$ cat config.mk
export PLATFORM = asap7
export DESIGN_NAME = param_queue
export DESIGN_NICKNAME = d
export VERILOG_FILES = /design/src/rtl/param_queue.sv
export SDC_FILE = /design/constraint.sdc
export NUM_CORES = 2
export LEC_CHECK = 0
export ABC_AREA = 1
export ABC_CLOCK_PERIOD_IN_PS = 840
export BUFFER_PORTS_ARGS = -buffer_cell BUFx4_ASAP7_75t_R
export CELL_PAD_IN_SITES_DETAIL_PLACEMENT = 0
export CELL_PAD_IN_SITES_GLOBAL_PLACEMENT = 1
export CORE_UTILIZATION = 55
export CORNER = TC
export DETAILED_ROUTE_END_ITERATION = 12
export HOLD_SLACK_MARGIN = 3.0
export PLACE_DENSITY_LB_ADDON = 0.1
export SLEW_MARGIN = 40
export SYNTH_ARGS = -nofsm -noshare
export SYNTH_HDL_FRONTEND = slang
export SYNTH_SLANG_ARGS = --single-unit
export TNS_END_PERCENT = 5
$ cat constraint.sdc
# times in ps, capacitances in fF
create_clock -name Clk_i -period 840 [get_ports Clk_i]
set_input_delay 168 -clock Clk_i [delete_from_list [all_inputs] [get_ports Clk_i]]
set_output_delay 168 -clock Clk_i [all_outputs]
set_load 1 [all_outputs]
$ cat src/rtl/param_queue.sv
// Parametrised single-clock FIFO with occupancy count, programmable watermarks,
// sticky overflow/underflow flags, synchronous flush and a registered read strobe.
module param_queue #(
  parameter int DATA_W   = 8,
  parameter int ADDR_W   = 8,
  parameter int AF_LEVEL = 2**ADDR_W - 1,
  parameter int AE_LEVEL = 1
) (
  input  logic              Clk_i,
  input  logic              Rst_i,
  input  logic              Flush_i,
  input  logic              WrEn_i,
  input  logic [DATA_W-1:0] data_i,
  input  logic              RdEn_i,
  output logic [DATA_W-1:0] data_o,
  output logic              valid_o,
  output logic              empty_o,
  output logic              full_o,
  output logic              almost_empty_o,
  output logic              almost_full_o,
  output logic [ADDR_W:0]   count_o,
  output logic              overflow_o,
  output logic              underflow_o
);

  localparam int             DEPTH   = 2**ADDR_W;
  localparam logic [ADDR_W:0] PTR_ONE = {{ADDR_W{1'b0}}, 1'b1};
  localparam logic [ADDR_W:0] AF_CNT  = (ADDR_W+1)'(AF_LEVEL);
  localparam logic [ADDR_W:0] AE_CNT  = (ADDR_W+1)'(AE_LEVEL);

  logic [DATA_W-1:0] r_mem [DEPTH];
  logic [ADDR_W:0]   r_wr_ptr;
  logic [ADDR_W:0]   r_rd_ptr;
  logic [ADDR_W:0]   r_count;
  logic [DATA_W-1:0] r_data;
  logic              r_valid;
  logic              r_overflow;
  logic              r_underflow;

  logic w_empty;
  logic w_full;
  logic w_rd_acc;
  logic w_wr_acc;

  // Pointers carry an extra wrap bit so full and empty are distinguishable.
  assign w_empty  = (r_wr_ptr == r_rd_ptr);
  assign w_full   = (r_wr_ptr[ADDR_W-1:0] == r_rd_ptr[ADDR_W-1:0]) &&
                    (r_wr_ptr[ADDR_W] != r_rd_ptr[ADDR_W]);
  assign w_rd_acc = RdEn_i & ~w_empty;
  assign w_wr_acc = WrEn_i & (~w_full | w_rd_acc);

  // Storage is not reset, so it can map onto plain RAM.
  always_ff @(posedge Clk_i) begin
    if (w_wr_acc && !Flush_i) begin
      r_mem[r_wr_ptr[ADDR_W-1:0]] <= data_i;
    end
  end

  always_ff @(posedge Clk_i or posedge Rst_i) begin
    if (Rst_i) begin
      r_wr_ptr    <= '0;
      r_rd_ptr    <= '0;
      r_count     <= '0;
      r_data      <= '0;
      r_valid     <= 1'b0;
      r_overflow  <= 1'b0;
      r_underflow <= 1'b0;
    end else if (Flush_i) begin
      r_wr_ptr    <= '0;
      r_rd_ptr    <= '0;
      r_count     <= '0;
      r_valid     <= 1'b0;
      r_overflow  <= 1'b0;
      r_underflow <= 1'b0;
    end else begin
      r_valid <= w_rd_acc;
      if (w_wr_acc) begin
        r_wr_ptr <= r_wr_ptr + PTR_ONE;
      end
      if (w_rd_acc) begin
        r_rd_ptr <= r_rd_ptr + PTR_ONE;
        r_data   <= r_mem[r_rd_ptr[ADDR_W-1:0]];
      end
      if (w_wr_acc && !w_rd_acc) begin
        r_count <= r_count + PTR_ONE;
      end else if (w_rd_acc && !w_wr_acc) begin
        r_count <= r_count - PTR_ONE;
      end
      if (WrEn_i && !w_wr_acc) begin
        r_overflow <= 1'b1;
      end
      if (RdEn_i && !w_rd_acc) begin
        r_underflow <= 1'b1;
      end
    end
  end

  assign data_o         = r_data;
  assign valid_o        = r_valid;
  assign empty_o        = w_empty;
  assign full_o         = w_full;
  assign almost_empty_o = (r_count <= AE_CNT);
  assign almost_full_o  = (r_count >= AF_CNT);
  assign count_o        = r_count;
  assign overflow_o     = r_overflow;
  assign underflow_o    = r_underflow;

endmodule

# After elaboration in Yosys (flattened, before gate mapping)
# Memories as Yosys holds them, arrays and structs flattened. A register that Yosys moved wholly into a read port is not among the register bits.
# Index checks and enable logic that the tools add are counted.
dict set report totals {
  ff_bits 30
  latchBits 0
  ramBits 2048
  romBits 0
  inputBits 13
  mem_count 1
}
# name words word_bits read_ports rd_ports_with_merged_regs wr line_no
set memory_table {}
lappend memory_table {r_mem 256 8 1 1 1 31} ;# logic [DATA_W-1:0] r_mem [DEPTH];
dict set report op_classes {
  add_sub_neg 4
  mul 0
  div 0
  order_cmp 2
  n_eq_ne 3
  shift 0
  muxes 14
  bitwise 6
  reduce_logical 15
}
# op count
set op_table {}
lappend op_table {{$mux W9} 7}
lappend op_table {{$add A9 B1 Y9 const B} 3}
lappend op_table {{$eq A9 B9 Y1} 1}
lappend op_table {{$ge A9 B8 Y1 const B} 1}
lappend op_table {{$le A9 B1 Y1 const B} 1}
lappend op_table {{$sub A9 B1 Y9 const B} 1}
lappend op_table {{$eq A8 B8 Y1} 1}
lappend op_table {{$reduce_bool A2 Y1} 4}
lappend op_table {{$mux W1} 7}
lappend op_table {{$logic_and A1 B1 Y1} 6}
lappend op_table {{$logic_not A1 Y1} 3}
lappend op_table {{$not A1 Y1} 3}
lappend op_table {{$reduce_bool A3 Y1} 1}
lappend op_table {{$and A1 B1 Y1} 2}
lappend op_table {{$reduce_and A2 Y1} 1}
lappend op_table {{$ne A1 B1 Y1} 1}
lappend op_table {{$or A1 B1 Y1} 1}

# Depth between registers and ports, before layout
dict set report depth {
  word_depth 10
  ltp_mapped 15
  ltp_nobuf 12
}

# Least setup slack after synthesis
# No wires, ideal clock.
dict set report synth_path {
  kind {in2reg}
  start {in Flush_i}
  end {mem r_mem[128][5]}
  arrival_time_ps 416.7
  required_ps 818.7
  path_slack_ps 402.0
  path_stages 10
  cell_sequence {BUFx2 > INVx1 > NAND2x2 > BUFx12f > NOR2x2 > BUFx3 > NAND2x2 > BUFx3 > NAND2x1 > OAI21x1}
}
dict set report synth_between {
  elab_chain_cells 4
}
# item line_no
set synth_rtl {}
lappend synth_rtl {{start: declaration} 11} ;# input logic Flush_i,
lappend synth_rtl {{$logic_not A1 Y1} 54} ;# if (w_wr_acc && !Flush_i) begin
lappend synth_rtl {{$logic_and A1 B1 Y1} 54}
lappend synth_rtl {{$mux W1} 54}
lappend synth_rtl {{$mux W1 (not written as such)} 55} ;# r_mem[r_wr_ptr[ADDR_W-1:0]] <= data_i;
lappend synth_rtl {{end: declaration} 31}
# No other way between the ends.

# Final worst setup path
dict set report layout_path {
  start {reg r_wr_ptr[3]}
  end {mem r_mem[222][4]}
}
dict set report layout_between {
  elab_chain_cells 8
}
# item line_no
set layout_rtl {}
lappend layout_rtl {{start: declaration} 32} ;# logic [ADDR_W:0] r_wr_ptr;
lappend layout_rtl {{start signal: assignment} 78} ;# r_wr_ptr <= r_wr_ptr + PTR_ONE;
lappend layout_rtl {{$eq A9 B9 Y1 or $eq A8 B8 Y1 (tied branches)} {46, 47}}
lappend layout_rtl {{$not A1 Y1 or $logic_and A1 B1 Y1 (tied branches)} {49, 47}}
lappend layout_rtl {{$and A1 B1 Y1 or $not A1 Y1 (tied branches)} {49, 50}}
lappend layout_rtl {{$or A1 B1 Y1} 50} ;# assign w_wr_acc = WrEn_i & (~w_full | w_rd_acc);
lappend layout_rtl {{$and A1 B1 Y1} 50}
lappend layout_rtl {{$logic_and A1 B1 Y1} 54}
lappend layout_rtl {{$mux W1} 54}
lappend layout_rtl {{$mux W1 (not written as such)} 55}
# Parallel ways exist; a longest one is shown, timed or not.

==> impl_results.md <==
* Diodes inserted at 0
* Area of the multi-input gates at around 800 um2
* Top sig layer: M5
* Clock Skew at 19.0 ps
* VDD IR max at roughly 0.0027 V
* Critical Path RT at between 900 and 1000 ps
* Commonest cells post-synth: NAND2x1 (2,576), OAI21x1 (2,557), INVx1 (2,091)
* Pre-antenna DRT Iters at 4
* Postcts setup bufs at 0
* Leak at between 1500 and 2000 nW
* Core area at between 2000 and 3000 um2
* Die width at approximately 56 um
* First-pass GRT wire length at between 50 and 60 mm
* Fin crit share at 0.748
* Worst-path clk slew at 16 ps
* Most common cell in the netlist: NAND2x1
* # nets final at around 12,000
* Post_cts resized at 0
* HPWL after DPL at about 24 mm
* Num CTS Buffers at between 100 and 150
* DR WL M4 at about 3.2 mm
* Pin count of the biggest net entering global routing at around 100
* Final Power at approximately 6.7 mW
* Crit path arrival time at between 700 and 800 ps
* DRT M2 WL at 14.9 mm
* Worst skew pair latency at 132 ps
* Total GRT Usage at 0.143
* Worst-path fanout max at 23
* Final-layout fill cell count at between 10,000 and 15,000
* Residual DRC at 0
* # setup viols final at 0
* Top cells by area, synth: DFFHQNx1 (38%), OAI21x1 (19%), NAND2x1 (14%), INVx1 (5.8%), AOI21x1 (4.7%)
* DIE AREA at between 3000 and 4000 um2
* Gate Count Post-Synth at 12,600
* Least-Margin Pin Slew at 267 ps
* Area growth, synth to finish at 4.30%
* Sequential cell area at between 600 and 700 um2
* Final Max Slew Viols at 0
* Post-route ant nets at 0
* Clk root buf: BUFx16f
* Final core occ at 0.575
* Slew headroom at 0.165
* H-tree depth at 3
* Setup Total Neg Slack at 0 ps
* Main synth FF type: DFFHQNx1
* Critical path launch point type: register
* Register area share after synthesis at 0.387
* Pwr dens at 4060 nW/um2
* RSZ-0062 raised after global routing: no
* Mapped Avg Cell Area at about 0.13 um2
* Synth Register Bits at about 2,100
* Synth cell types at 36
* Tightest Hold Check Type: input port to async pin
* Post-synth top area share at 0.378
* Port bufs at 36
* Final Hold Vio Count at 0
* Max Cap Viol at 0
* Vias in the first global route at approximately 90,000
* M3 WL at about 19 mm
* CTS Hold Bufs at 0
* Clock sink total at about 2,100
* Period minus WS final at ~630 ps
* Fmax at 1.59 GHz
* First-iteration detailed-routing DRC count at approximately 1,700
* Final wirelength at 37.8 mm
* Largest area contributor in the netlist: DFFHQNx1
* Detailed-route via count at 103,000
* I/O pins at 37
* Cell row count at a little under 200
* WL/cell at a little under 3 um
* Chip height at between 50 and 60 um
* Clk buf depth at 4
* Endpoint class of the critical path: register
* YS warnings at 1
* Global route overflow at 0
* Outcome: completed
* Post-placement setup slack at between 200 and 250 ps
* Post-synthesis cell area at 1580 um2
* Starting density of the core at 0.552
* Critical path class: register to register
* TritonCTS clock tree: built
* Worst setup margin at ~210 ps
* Vias/cell at around 8
* Gp weighted congestion at 0.573
* Layout cell share with drive strength beyond 1 at 0.0900
* FFs w/ async S/R, synth at 0.0182
-- state kept, by name, summed over array words and instances (netlist names) --
signal       cells
count_o          9
data_o           8
overflow_o       1
r_mem         2048
r_rd_ptr         9
r_wr_ptr         9
underflow_o      1
valid_o          1
-- through the flow --
stage / cell area (um2) / hold slack [ps] / cells
floorplan: 1580 / 61.9 / 12600
global placement: 1540 / 63.5 / 12500
detailed placement: 1560 / 63.4 / 12600
CTS: 1630 / 28.0 / 12800
global route: 1650 / 44.4 / 12900
finish: 1650 / 53.1 / 12900
-- layout by cell type (no fill, tap or decap), types with 6 or more instances in the layout --
| cell type | count |
|---|---|
| INVx5 | 6 |
| NOR3x1 | 7 |
| AOI22x1 | 376 |
| OAI22x1 | 34 |
| AOI21x1 | 642 |
| BUFx24 | 149 |
| NOR2x2 | 18 |
| BUFx2 | 18 |
| AND2x2 | 54 |
| BUFx6f | 100 |
| INVx1 | 2074 |
| NAND2x1 | 2576 |
| BUFx4f | 50 |
| NAND2x2 | 180 |
| BUFx3 | 107 |
| BUFx12f | 14 |
| BUFx16f | 49 |
| AOI211x1 | 12 |
| INVx4 | 12 |
| AND3x1 | 30 |
| TIEHIx1 | 38 |
| OA22x2 | 14 |
| DFFASRHQNx1 | 38 |
| AO22x1 | 13 |
| OR3x1 | 13 |
| NAND3x1 | 35 |
| INVx3 | 15 |
| DFFHQNx1 | 2048 |
| BUFx12 | 7 |
| NOR2x1 | 109 |
| BUFx10 | 38 |
| OAI21x1 | 2557 |
| BUFx4 | 36 |
| AO21x1 | 573 |
| OA21x2 | 199 |
| XOR2x2 | 27 |
-- power by group --
group / switching, mW / internal (mW) / total [mW]
combinational: 0.608 / 0.373 / 0.982
clock: 1.08 / 1.64 / 2.72
sequential: 0.0140 / 2.97 / 2.98
total: 1.70 / 4.98 / 6.69
-- worst paths after layout --
check                             start             to  slack, ps  cells past startpoint
max                         r_wr_ptr[3]  r_mem[222][4]        212                     11
min                               Rst_i    underflow_o         53                      2
max reg2reg                 r_wr_ptr[3]  r_mem[222][4]        212                     11
min reg2reg                r_mem[79][2]   r_mem[79][2]         64                      2
max in group asynchronous         Rst_i      data_o[0]        670                      4
min in group Clk_i         r_mem[79][2]   r_mem[79][2]         64                      2
-- critical path, stage by stage, from the launching register on --
cell and delay (ps):
DFFASRHQNx1 96, XOR2x2 45, OR4x1 36, NOR2x1 20, AND2x4 26, AOI21x1 16
NAND2x2 34, BUFx3 52, NOR2x2 82, NAND2x1 127, NAND2x1 28, OAI21x1 14
-- logic make-up after synthesis --
| kind of cell | count (synthesis) | synth area share |
|---|---|---|
| other cells | 1 | 0.0000277 |
| flops | 2086 | 0.387 |
| buf+inv | 3032 | 0.110 |
| compound gates | 4424 | 0.323 |
| xor+xnor | 28 | 0.00284 |
| simple gates | 3032 | 0.177 |
-- per-layer routing --
metal  GRT usage  up-vias
M7             0        -
M6             0        0
M5        0.0138        0
M4        0.0206      340
M3         0.307     5004
M2         0.353    59100
M1             -    39000
-- final cells by class --
type | instances | share of cell area
tie | 38 | 0.00101
timing repair buffer | 381 | 0.0405
clock buffer | 187 | 0.0376
multi-input combinational | 7484 | 0.482
inverter | 2091 | 0.0559
clock inverter | 23 | 0.00137
sequential | 2086 | 0.371
tap | 596 | 0.0105
No activity file was read; power rests on OpenSTA's default activity.
